**src/rtl/knn_mem_pkg.sv**
```systemverilog
// Shared definitions for the SDRAM port arbiter: FSM encoding, default widths
// and the bit positions of the two clients in request/grant vectors.
package knn_mem_pkg;

    localparam int DEF_ADDR_W = 25;
    localparam int DEF_W      = 16;

    // Bit positions of each client inside two-bit request/grant vectors
    localparam int CLIENT_RD = 0;
    localparam int CLIENT_WR = 1;

    typedef enum logic [1:0] {
        IDLE   = 2'd0,
        RD_CMD = 2'd1,
        WR_CMD = 2'd2
    } arb_state_t;

endpackage

```
**src/rtl/rr_arbiter2.sv**
```systemverilog
// Two-input round-robin arbiter. 'last' is set when the previous winner was
// the write client (index 1), so a tie goes to whichever client did not win
// last time. The grant is one-hot or zero when nothing is requested.
module rr_arbiter2
    import knn_mem_pkg::*;
(
    input  logic [1:0] req,
    input  logic       last,
    output logic [1:0] gnt
);

    // Pick a single winner; on a tie prefer the client that lost last time
    always_comb begin
        gnt = 2'b00;
        if (req[CLIENT_RD] && req[CLIENT_WR]) begin
            if (last) begin
                gnt[CLIENT_RD] = 1'b1;
            end else begin
                gnt[CLIENT_WR] = 1'b1;
            end
        end else if (req[CLIENT_RD]) begin
            gnt[CLIENT_RD] = 1'b1;
        end else if (req[CLIENT_WR]) begin
            gnt[CLIENT_WR] = 1'b1;
        end
    end

endmodule

```
**src/rtl/sdram_port_arbiter.sv**
```systemverilog
// Shares one Avalon-style SDRAM port between a read client and a write client.
// One command is presented at a time and held until the controller drops
// mem_waitrequest. Outstanding reads are counted so that writes never
// overtake pending reads, and read data is handed back in order.
module sdram_port_arbiter
    import knn_mem_pkg::*;
#(
    parameter int ADDR_W   = DEF_ADDR_W,
    parameter int W        = DEF_W,
    parameter int MAX_PEND = 4
) (
    input  logic              clk,
    input  logic              rst,

    input  logic              rd_req,
    input  logic [ADDR_W-1:0] rd_addr,
    output logic              rd_gnt,
    output logic [W-1:0]      rd_data,
    output logic              rd_valid,

    input  logic              wr_req,
    input  logic [ADDR_W-1:0] wr_addr,
    input  logic [W-1:0]      wr_data,
    output logic              wr_gnt,

    output logic              mem_read,
    output logic              mem_write,
    output logic [ADDR_W-1:0] mem_address,
    output logic [W-1:0]      mem_writedata,
    input  logic              mem_waitrequest,
    input  logic [W-1:0]      mem_readdata,
    input  logic              mem_readdatavalid,

    output logic              busy,
    output logic              err
);

    localparam int PEND_W = $clog2(MAX_PEND + 1);

    arb_state_t        state;
    arb_state_t        state_next;
    logic [PEND_W-1:0] pending;
    logic              last_wr;
    logic [1:0]        eligible;
    logic [1:0]        pick;
    logic              return_ok;
    logic              return_spurious;

    // A read may go out while there is room for another outstanding read;
    // a write only once every earlier read has come back, so it cannot
    // overtake data still in flight.
    always_comb begin
        eligible            = 2'b00;
        eligible[CLIENT_RD] = rd_req && (pending < PEND_W'(MAX_PEND));
        eligible[CLIENT_WR] = wr_req && (pending == '0);
    end

    rr_arbiter2 u_rr (
        .req  (eligible),
        .last (last_wr),
        .gnt  (pick)
    );

    assign return_ok       = mem_readdatavalid && (pending != '0);
    assign return_spurious = mem_readdatavalid && (pending == '0);

    // Next-state and command/grant outputs; the arbiter result matters only in IDLE
    always_comb begin
        state_next = state;
        mem_read   = 1'b0;
        mem_write  = 1'b0;
        rd_gnt     = 1'b0;
        wr_gnt     = 1'b0;
        case (state)
            IDLE: begin
                if (pick[CLIENT_RD]) begin
                    state_next = RD_CMD;
                end else if (pick[CLIENT_WR]) begin
                    state_next = WR_CMD;
                end
            end
            RD_CMD: begin
                mem_read = 1'b1;
                if (!mem_waitrequest) begin
                    rd_gnt     = 1'b1;
                    state_next = IDLE;
                end
            end
            WR_CMD: begin
                mem_write = 1'b1;
                if (!mem_waitrequest) begin
                    wr_gnt     = 1'b1;
                    state_next = IDLE;
                end
            end
            default: begin
                state_next = IDLE;
            end
        endcase
    end

    // State register
    always_ff @(posedge clk) begin
        if (!rst) begin
            state <= IDLE;
        end else begin
            state <= state_next;
        end
    end

    // Remember which client was granted last for the round-robin tie break
    always_ff @(posedge clk) begin
        if (!rst) begin
            last_wr <= 1'b0;
        end else if (rd_gnt) begin
            last_wr <= 1'b0;
        end else if (wr_gnt) begin
            last_wr <= 1'b1;
        end
    end

    // Outstanding-read counter; a return with nothing pending is flagged and sticks
    always_ff @(posedge clk) begin
        if (!rst) begin
            pending <= '0;
            err     <= 1'b0;
        end else begin
            if (return_spurious) begin
                err <= 1'b1;
            end
            case ({rd_gnt, return_ok})
                2'b10:   pending <= pending + PEND_W'(1);
                2'b01:   pending <= pending - PEND_W'(1);
                default: pending <= pending;
            endcase
        end
    end

    // Capture the winner's address (and write data) when leaving IDLE; held until accept
    always_ff @(posedge clk) begin
        if (!rst) begin
            mem_address   <= '0;
            mem_writedata <= '0;
        end else if (state == IDLE) begin
            if (pick[CLIENT_RD]) begin
                mem_address <= rd_addr;
            end else if (pick[CLIENT_WR]) begin
                mem_address   <= wr_addr;
                mem_writedata <= wr_data;
            end
        end
    end

    // Register returning read data for the read client
    always_ff @(posedge clk) begin
        if (!rst) begin
            rd_data  <= '0;
            rd_valid <= 1'b0;
        end else begin
            rd_valid <= mem_readdatavalid;
            if (mem_readdatavalid) begin
                rd_data <= mem_readdata;
            end
        end
    end

    assign busy = (state != IDLE) || (pending != '0);

endmodule
```
**config.mk**
```make
export PLATFORM = asap7
export DESIGN_NAME = sdram_port_arbiter
export DESIGN_NICKNAME = d
export VERILOG_FILES = /design/src/rtl/knn_mem_pkg.sv /design/src/rtl/rr_arbiter2.sv /design/src/rtl/sdram_port_arbiter.sv
export SDC_FILE = /design/constraint.sdc
export NUM_CORES = 1
export LEC_CHECK = 0
export BUFFER_PORTS_ARGS = -buffer_cell BUFx4_ASAP7_75t_R
export CAP_MARGIN = 30
export CORE_ASPECT_RATIO = 1.5
export CORE_MARGIN = 1.5
export CORE_UTILIZATION = 53
export CORNER = TC
export DETAILED_ROUTE_END_ITERATION = 10
export GPL_ROUTABILITY_DRIVEN = 0
export PLACE_DENSITY_LB_ADDON = 0.08
export SYNTH_ARGS = -nofsm -noshare
export SYNTH_HDL_FRONTEND = slang
export SYNTH_SLANG_ARGS = --single-unit
export TNS_END_PERCENT = 5
```
**constraint.sdc**
```tcl
# times in ps, capacitances in fF
create_clock -name clk -period 390 [get_ports clk]
set_clock_uncertainty 5 [all_clocks]
set_input_delay 19.5 -clock clk [delete_from_list [all_inputs] [get_ports clk]]
set_output_delay 19.5 -clock clk [all_outputs]
set_load 1 [all_outputs]
```
# Yosys cells after proc, flatten, opt, wreduce, memory -nomap -nowiden
# Index checks and enable logic that the tools add are counted.
# totals
reg_bits,65
output_inout_bits,64
wordCells,54
# op_classes
add_sub_neg,2
order_cmp,1
n_eq_ne,6
n_mux,18
bitwise,2
reduce_logical,17
# ops
cell,count
$mux W25,2
$mux W1,10
$mux W2,4
$pmux W3 S2,1
$reduce_bool A2 Y1,3
$logic_and A1 B1 Y1,5
$eq A2 B1 Y1 const B,2
$eq A2 B2 Y1 const B,2
$pmux W2 S2,1
$reduce_and A2 Y1,2
$reduce_or A2 Y1,2
$add A3 B1 Y3 const B,1
$logic_not A3 Y1,1
$lt A3 B3 Y1 const B,1
$ne A3 B3 Y1 const B,1
$reduce_and A3 Y1,1
$reduce_bool A3 Y1,1
$sub A3 B1 Y3 const B,1
$logic_not A2 Y1,1
$ne A2 B2 Y1 const B,1
$not A1 Y1,2
$logic_or A1 B1 Y1,1

# Depth between registers and ports, before layout
# Gate-level depths: netlist of run 1.
# depth
word_depth,8
ltp_mapped,7
mapped_depth_nobuf,5

# Hierarchy
# Synthesis of run 1 repeated with hierarchy kept, for this count alone.
# hier_totals
hier_cells,380
area_unflattened_um2,44.731
# modules_own_cells
module,instances,cells_each,area_per_inst_um2
sdram_port_arbiter,1,377,44.454
rr_arbiter2,1,3,0.277

# Worst setup path before layout of run 1
# Ideal clock, no wire load.
# synth_path
path_type,register -> register
startpoint,register pending[2]
endpoint,register mem_writedata[10]
setup_ps,20.1
arrival_time_ps,228.9
required_ps,364.9
path_slack_ps,136.0
stages_incl_launch_ff,8
path_buffers,3
cell_sequence,DFFHQNx1 > BUFx12f > AND4x2 > OA211x2 > BUFx6f > BUFx12f > OR2x2 > OA211x2
# synth_between
elab_chain_cells,6
elab_cells_between_ends,11
cone_classes,1 x order compare; 4 x mux; 1 x bitwise; 5 x reduce/logical
# synth_rtl
item,line,text
start: declaration,sdram_port_arbiter.sv:42,logic [PEND_W-1:0] pending;
start signal: assignment,sdram_port_arbiter.sv:132,2'b10: pending <= pending + PEND_W'(1);
start signal: assignment,sdram_port_arbiter.sv:133,2'b01: pending <= pending - PEND_W'(1);
start signal: assignment,sdram_port_arbiter.sv:134,default: pending <= pending;
$lt A3 B3 Y1 or $logic_not A3 Y1 (tied branches),"sdram_port_arbiter.sv:54, sdram_port_arbiter.sv:55",
"$logic_and A1 B1 Y1, on equally long branches","sdram_port_arbiter.sv:54, sdram_port_arbiter.sv:55",
$mux W1 (tied with other cells),rr_arbiter2.sv:21,end else if (req[CLIENT_RD]) begin
$mux W2 (*),rr_arbiter2.sv:15,if (req[CLIENT_RD] && req[CLIENT_WR]) begin
$not A1 Y1 (no source line) or $mux W2 (tied branches),--,
$reduce_and A3 Y1 (no source line) (*),--,
end signal: assignment,sdram_port_arbiter.sv:149,mem_writedata <= wr_data;
end: declaration,sdram_port_arbiter.sv:29,"output logic [W-1:0] mem_writedata,"
# Mark *: on every way between the ends. The rest lies on a longest branch, timed or not.
# A chain may end at the register's enable or synchronous reset.

# Worst setup path in the final report of run 1
# layout_path
startpoint,register pending[2]
endpoint,register mem_writedata[8]
# The elaborated chain is that of the path after synthesis.

==> results of run 1 <==
==> synthesized netlist by cell type <==
master	n	share of area
OR2x2	17	0.033
NAND2x2	1	0.0032
AND3x1	2	0.0039
AO21x1	2	0.0039
AO32x1	3	0.0077
NAND2x1	43	0.083
NOR2x1	2	0.0039
AND5x1	1	0.0026
OAI21x1	2	0.0051
BUFx12f	2	0.012
OR4x1	1	0.0022
NOR2x2	1	0.0032
OA21x2	27	0.061
AND4x2	2	0.0051
OR3x1	27	0.052
BUFx6f	4	0.013
AND2x2	10	0.019
OA211x2	60	0.15
AND4x1	1	0.0022
BUFx3	2	0.0039
DFFHQNx1	65	0.42
AOI211x1	1	0.0039
AOI21x1	1	0.0026
BUFx2	19	0.030
XNOR2x2	1	0.0035
INVx1	67	0.065
OA31x2	1	0.0048
==> path summary, 6_finish.rpt <==
check                                   endpoint  slack [ps]  depth (start not counted)
worst max-delay path            mem_writedata[8]         109                          4
worst min-delay path                    rd_valid           5                          3
worst max register to register  mem_writedata[8]         109                          4
worst min register to register               err          59                          2
==> logic make-up (layout without fill, tap and decap cells) <==
| group | after synthesis | in the layout | share of synthesized area |
|---|---|---|---|
| AND/OR/NAND/NOR | 108 | 108 | 0.213 |
| AO/OA/AOI/OAI | 97 | 97 | 0.243 |
| buffers and inverters | 94 | 272 | 0.123 |
| flip-flops | 65 | 65 | 0.417 |
| XOR/XNOR | 1 | 1 | 0.00353 |
==> critical path, delay by kind of cell, from the launching register on <==
| family | cells | cell delay, ps |
|---|---|---|
| flip-flops | 1 | 93 |
| AND/OR/NAND/NOR | 2 | 89 |
| AO/OA/AOI/OAI | 2 | 79 |
==> metal layers <==
| layer | GRT usage | vias up | share of wire |
|---|---|---|---|
| M1 | - | 1555 | - |
| M2 | 0.152 | 1894 | 0.34 |
| M3 | 0.165 | 247 | 0.45 |
| M4 | 0.0468 | 97 | 0.11 |
| M5 | 0.0560 | 4 | 0.098 |
| M6 | 0 | 2 | 0 |
| M7 | 0 | - | 0 |
==> registers in the layout, indices dropped and copies added (netlist names) <==
signal and cells:
mem_writedata 16, mem_address 25, state 2, rd_valid 1, pending 3, rd_data 16
err 1, last_wr 1
==> what timing repair did <==
item                                    in CTS  in global routing
endpoints found under the setup margin       0                  0
endpoints found under the hold margin       34                  0
hold buffers                                34                  0
==> layout make-up <==
type / instances / area (um2)
clock buffers: 15 / 1.62
fillers: 409 / 18.0
repair buffers: 189 / 18.3
multi-input cells: 206 / 20.9
clock inverters: 1 / 0.0729
well taps: 82 / 2.39
inverters: 67 / 2.93
flip-flops and latches: 65 / 19.0
==> where the power goes <==
| part | leakage (nW) | switching [W] | internal (W) |
|---|---|---|---|
| registers | 14.7 | 0.0000124 | 0.000225 |
| clock network | 2.00 | 0.0000681 | 0.0000719 |
| logic | 42.8 | 0.0000605 | 0.000104 |
| total | 59.6 | 0.000141 | 0.000401 |
==> stage by stage <==
stage	worst slack, ps	instances	instance area, um2	total power [W]	utilization
final	109	625	65.1	0.000542	0.784
after global routing	101	625	65.1	0.000559	0.784
after CTS	108	625	65.1	0.000544	0.784
after detailed placement	106	575	61.0	0.000405	0.734
after global placement	110	575	61.0	0.000402	0.734
after floorplan	136	365	45.4	0.000342	-
==> out/qor.yml, run 1 <==
max_stage_delay_ps: 93
yosysWarnings: 1
final_common_cell: "BUFx4"
whs_ps: 5.47
hpwl_um: 812
cts_setup_buffers: 0
m4WireLength_um: 119
rows: 41
postSynthCellCount: 365
fin_crit_ps: 281
worstSetupPathType: "reg2reg"
critical-path-slowest-cell: "DFFHQNx1"
holdCritStartpoint: "mem_readdatavalid"
root_buffer: "BUFx4"
crit_top_cell: "OA211x2"
wl_per_cell_um: 1.71
wl_m2_um: 362
syn_nets: 453
cts_tree: "built"
cts.sinks: 65
yosysSeqAreaShare: 0.417
synth.avg_cell_area_um2: 0.124
timing.fmax_ghz: 3.56
power.density_nw_per_um2: 8320
status: "finished, final reports clean"
leakage_nw: 59.6
cts_made_buffers: 9
clk_latency_ps: 62
critical_path_required_ps: 435
cp_data_arrival_time_ps: 326
vdd_drop_max_v: 0.00286
tightest_slew_ps: 130
grt_usage: 0.0850
clkTransAtPathRegs_ps: 20
drc: 0
io_pins: 152
min_period_over_period: 0.720
syn_area_um2: 45.4
die_x_um: 10.6
drv_cap: 0
via_count: 3799
drv_slew: 0
antenna_cells: 0
path_cells: "AND4x2, OA211x2, OR2x2, OA211x2"
grt_setup_unrepaired: "no"
detail-route-antenna-nets: 0
wirelength_um: 1070
min_path_type: "in2reg"
final_cell_mix: "BUFx4 (160), INVx1 (67), DFFHQNx1 (65)"
die_y_um: 14.3
port_buffers: 151
htreeDepth: 3
synth_cell_types: 27
drtIter0Drc: 74
r2r_start: "pending[2]"
layout.nets: 626
die_area_um2: 151
synth.ff_latch_count: 65
grt_max_degree: 66
route.m3.wl_um: 482
start_util: 0.547
final-hold-violation-count: 0
core_um2: 83.1
worstSetupEndpointType: "flop"
grt_first_pass_wirelength_um: 1670
setup-violations-final: 0
area_growth_pct: 43.4
grt_pass1_vias: 3825
fin_setup_tns_ps: 0
drive_gt1_frac: 0.599
start_kind: "flop"
cts_resized: 0
cts_max_path_buffers: 2
cp_max_fo: 17
startpoint: "pending[2]"
viasPerCell: 6.08
first_pass_iters: 3
grt-ovfl-total: 0
slew_headroom: 0.594
Note: power is estimated with default switching activity, not from simulation.
==> run 2, diff against run 1 <==
--- a/config.mk
+++ b/config.mk
@@ -9,7 +9,7 @@
 export CAP_MARGIN = 30
 export CORE_ASPECT_RATIO = 1.5
 export CORE_MARGIN = 1.5
-export CORE_UTILIZATION = 53
+export CORE_UTILIZATION = 49
 export CORNER = TC
 export DETAILED_ROUTE_END_ITERATION = 10
 export GPL_ROUTABILITY_DRIVEN = 0
==> constraint.sdc (replaced) <==
# times in ps, capacitances in fF
create_clock -name clk -period 289 [get_ports clk]
set_clock_uncertainty 5 [all_clocks]
set_input_delay 14.45 -clock clk [delete_from_list [all_inputs] [get_ports clk]]
set_output_delay 14.45 -clock clk [all_outputs]
set_load 1 [all_outputs]
==> out/qor.yml, run 2 (synthesized netlist as in run 1, its figures left out) <==
timing.fmax_ghz: 3.68
fin_crit_ps: 271
path_cells: "AND4x2, NOR2x2, OA21x2, OA211x2"
fin_setup_tns_ps: 0
cp_max_fo: 26
wirelength_um: 1080
final_cell_mix: "BUFx4 (160), INVx1 (67), DFFHQNx1 (65)"
m4WireLength_um: 106
wl_per_cell_um: 1.67
die_area_um2: 161
drtIter0Drc: 60
r2r_cells: 4
drv_slew: 0
cp_data_arrival_time_ps: 320
detail-route-antenna-nets: 0
power.density_nw_per_um2: 11100
die_x_um: 10.9
final_common_cell: "BUFx4"
worstSetupPathType: "reg2reg"
holdPathStages: 3
route.m3.wl_um: 493
regMostFlops: "mem_address"
cts_tree: "built"
p_sw_frac: 0.256
hold_buffers: 35
cts_setup_buffers: 0
grt_setup_unrepaired: "no"
grt_usage: 0.0811
final_cell_area_um2: 66.8
power.switching_w: 0.000189
core_um2: 90.9
rows: 43
p_clk_frac: 0.260
grt_max_degree: 66
post-place-ws_ps: 23.1
root_buffer: "BUFx4"
grt_first_pass_wirelength_um: 1680
min_path_type: "in2reg"
setup-violations-final: 0
start_kind: "flop"
port_buffers: 151
layout.nets: 645
cts_max_path_buffers: 2
final-hold-violation-count: 0
fin_util: 0.735
grt-ovfl-total: 0
slew_headroom: 0.618
drc: 0
p_comb_frac: 0.306
place_area_um2: 61.4
htreeDepth: 3
start_util: 0.500
wl_m2_um: 378
worstSetupEndpointType: "flop"
first_pass_iters: 3
cts_made_buffers: 9
antenna_cells: 0
clkTransAtPathRegs_ps: 21
drive_gt1_frac: 0.612
grt_pass1_vias: 3763
viasPerCell: 5.84
top_regs: "mem_address (25), mem_writedata (16), rd_data (16)"
highest_layer: "M5"
clk_latency_ps: 61
leakage_nw: 61.5
fin_ws_ps: 17.6
cts_resized: 0
via_count: 3785
hpwl_um: 802
final_cells: 648
drv_cap: 0
intPower_w: 0.000549
status: "finished, final reports clean"
largest_register_ffs: 25
seq_power_share: 0.434
area_growth_pct: 47.0
die_y_um: 14.8
dp_cells: 582
vdd_drop_max_v: 0.00445
max_stage_delay_ps: 65
critical_path_required_ps: 338
io_pins: 152
tightest_slew_ps: 122
cts.sinks: 65
critical-path-slowest-cell: "AND4x2"
min_period_over_period: 0.939
==> run 2: cell types whose count changed in the layout (fill, tap and decap cells not counted) <==
cell,change
BUFx3,+2
BUFx2,+17
BUFx10,+1
BUFx6f,+1
BUFx4f,-2
==> run 2: final timing paths <==
path                                 start  slack [ps]               end
worst max-delay path            pending[0]          18   mem_address[20]
worst min-delay path            wr_data[6]           4  mem_writedata[6]
worst max register to register  pending[0]          18   mem_address[20]
worst min register to register         err          59               err
==> run 2: area by class of cell <==
class	instances	area, um2
clock buffer	15	1.66
clock inverter	1	0.0729
fill	468	24.1
inverter	67	2.93
multi-input combinational	206	20.9
sequential	65	19.0
tap	86	2.51
timing repair buffer	208	19.8
==> run 2: power by group through the flow <==
stage / sequential (W) / clock [W] / combinational, W
6_report: 0.000320 / 0.000192 / 0.000226
4_1_cts: 0.000320 / 0.000196 / 0.000225
2_1_floorplan: 0.000329 / 0 / 0.000132
5_1_grt: 0.000322 / 0.000203 / 0.000238
3_5_place_dp: 0.000330 / 0 / 0.000216
3_3_place_gp: 0.000330 / 0 / 0.000214
==> run 2: critical path: cells and delay by family, from the launching register on <==
family,cells,cell delay (ps)
simple gates,2,121
flops,1,64
compound gates,2,72
==> run 2: stage by stage <==
| stage | power, W | hold slack (ps) |
|---|---|---|
| after floorplan | 0.000461 | 16.6 |
| after global placement | 0.000544 | 49.6 |
| after detailed placement | 0.000546 | 49.5 |
| after CTS | 0.000741 | 0.819 |
| after global routing | 0.000763 | 0.259 |
| final | 0.000738 | 3.92 |
==> run 2: layer usage <==
layer,track usage,up-vias
M7,0,-
M6,0,0
M5,0.0523,0
M4,0.0404,90
M3,0.157,222
M2,0.150,1880
M1,-,1593
==> run 3, diff against run 2 <==
--- a/config.mk
+++ b/config.mk
@@ -7,14 +7,18 @@
 export LEC_CHECK = 0
 export BUFFER_PORTS_ARGS = -buffer_cell BUFx4_ASAP7_75t_R
 export CAP_MARGIN = 30
+export CELL_PAD_IN_SITES_DETAIL_PLACEMENT = 0
+export CELL_PAD_IN_SITES_GLOBAL_PLACEMENT = 1
 export CORE_ASPECT_RATIO = 1.5
 export CORE_MARGIN = 1.5
-export CORE_UTILIZATION = 49
+export CORE_UTILIZATION = 36
 export CORNER = TC
 export DETAILED_ROUTE_END_ITERATION = 10
 export GPL_ROUTABILITY_DRIVEN = 0
 export PLACE_DENSITY_LB_ADDON = 0.08
 export SYNTH_ARGS = -nofsm -noshare
 export SYNTH_HDL_FRONTEND = slang
+export SYNTH_HIERARCHICAL = 1
+export SYNTH_MINIMUM_KEEP_SIZE = 0
 export SYNTH_SLANG_ARGS = --single-unit
 export TNS_END_PERCENT = 5
==> out/qor.yml, run 3 <==
die_x_um: 12.1
clkTransAtPathRegs_ps: 20
power.density_nw_per_um2: 11600
worstSetupPathType: "reg2reg"
grt_pass1_vias: 3659
largest_register_ffs: 25
max_stage_delay_ps: 55
wl_m2_um: 386
synth_top_area_frac: 0.424
m4WireLength_um: 102
path_buf_inv: 2
yosysMostFrequentCell: "INVx1"
critical-path-slowest-cell: "DFFHQNx1"
path_cells: "AND2x2, AND3x1, INVx2, OA21x2, OR3x2, BUFx6f, OR2x2, OA211x2"
cp_max_fo: 8
fin_util: 0.533
cts_max_path_buffers: 2
final_common_cell: "BUFx4"
cp_data_arrival_time_ps: 334
startpoint: "pending[0]"
grt-ovfl-total: 0
vdd_drop_max_v: 0.00285
htreeDepth: 3
clk_latency_ps: 61
tightest_slew_ps: 109
grt_max_degree: 67
final_cell_mix: "BUFx4 (160), INVx1 (83), DFFHQNx1 (65)"
m3_usage: 0.133
setup-violations-final: 0
r2r_cells: 8
synth_cell_types: 24
core_um2: 122
yosysWarnings: 33
drv_cap: 0
synth.ff_latch_count: 65
path_delay_family: "simple AND/OR/NAND/NOR gates"
route.m3.wl_um: 521
holdCritStartpoint: "mem_readdatavalid"
grt_first_pass_wirelength_um: 1770
yosysSeqAreaShare: 0.424
antenna_cells: 0
holdPathStages: 2
grt_busiest_layer: "M3"
grtUsagem2: 0.126
slew_headroom: 0.661
wl_per_cell_um: 1.73
syn_nets: 468
drtIter0Drc: 42
start_kind: "flop"
hpwl_um: 853
min_path_type: "in2reg"
cp.depth: 8
die_y_um: 16.7
min_period_over_period: 0.980
final-hold-violation-count: 0
cts.sinks: 65
detail-route-antenna-nets: 0
cts_tree: "built"
grt_usage: 0.0683
top_regs: "mem_address (25), mem_writedata (16), rd_data (16)"
regMostFlops: "mem_address"
io_pins: 152
root_buffer: "BUFx4"
async_flop_share: 0
drive_gt1_frac: 0.561
first_pass_iters: 4
status: "finished, final reports clean"
port_buffers: 151
grt_setup_unrepaired: "yes"
via_count: 3640
synthFlopType: "DFFHQNx1"
syn_area_um2: 44.7
die_area_um2: 202
synthTopCellsByCount: "INVx1 (84), DFFHQNx1 (65), OA211x2 (58)"
layout.nets: 631
area_growth_pct: 45.9
fin_setup_tns_ps: 0
synth.avg_cell_area_um2: 0.118
worstSetupEndpointType: "flop"
fin_crit_ps: 283
postSynthCellCount: 380
leakage_nw: 62.6
cts_made_buffers: 9
gr-usage-m4: 0.0324
start_util: 0.365
drv_slew: 0
rows: 50
yosys.area.top_type: "DFFHQNx1"
drc: 0
timing.fmax_ghz: 3.53
wirelength_um: 1120
viasPerCell: 5.63
critical_path_required_ps: 340
r2r_start: "pending[0]"
ys_top_cells_by_area: "DFFHQNx1 (42%), OA211x2 (15%), NAND2x1 (8.4%)"
-- run 3: kinds of logic after synthesis --
| family | synth area share |
|---|---|
| flip-flops | 0.424 |
| AO/OA/AOI/OAI | 0.240 |
| buffers and inverters | 0.130 |
| AND/OR/NAND/NOR | 0.207 |
-- run 3: repair_timing --
action / 4_1_cts / 5_1_grt
setup buffers: 1 / 1
pin swaps: 0 / 2
endpoints found under the hold margin: 2 / 9
hold buffers: 1 / 9
endpoints found under the setup margin: 1 / 29
resized for setup: 0 / 2
-- run 3: where the power goes --
part | internal, W | leakage (nW) | switching [W]
Sequential | 0.000311 | 14.7 | 0.0000153
Clock | 0.000102 | 2.11 | 0.0000911
Combinational | 0.000148 | 45.8 | 0.0000923
Total | 0.000560 | 62.6 | 0.000199
-- run 3: area by class of cell --
type                       instances  area, um2
tap                              100       2.92
inverter                          87       3.88
fill                             706       57.2
sequential                        65       19.0
multi-input combinational        204       20.0
timing repair buffer             176       17.8
clock buffer                      14       1.63
clock inverter                     1     0.0729
-- run 3: final timing paths --
check                      end  slack, ps
min reg2reg                err         58
max reg2reg  mem_writedata[10]          6
min                 pending[2]          2
max          mem_writedata[10]          6
-- run 3: layer usage --
| metal | vias up | part of all wire |
|---|---|---|
| M1 | 1534 | - |
| M2 | 1798 | 0.34 |
| M3 | 211 | 0.47 |
| M4 | 97 | 0.091 |
| M5 | 0 | 0.097 |
| M6 | 0 | 0 |
| M7 | - | 0 |
-- run 3: metrics by stage --
| stage | hold WS (ps) | instances | total power [W] | instance area [um2] | setup WS, ps |
|---|---|---|---|---|---|
| 4_1_cts | 0.595 | 637 | 0.000763 | 64.4 | 4.26 |
| 6_report | 1.80 | 647 | 0.000759 | 65.3 | 5.80 |
| 3_3_place_gp | 58.1 | 620 | 0.000573 | 62.5 | 9.63 |
| 2_1_floorplan | 16.6 | 380 | 0.000474 | 44.9 | -23.0 |
| 5_1_grt | 0.0386 | 647 | 0.000788 | 65.3 | -1.75 |
| 3_5_place_dp | 58.2 | 620 | 0.000574 | 62.5 | 8.40 |
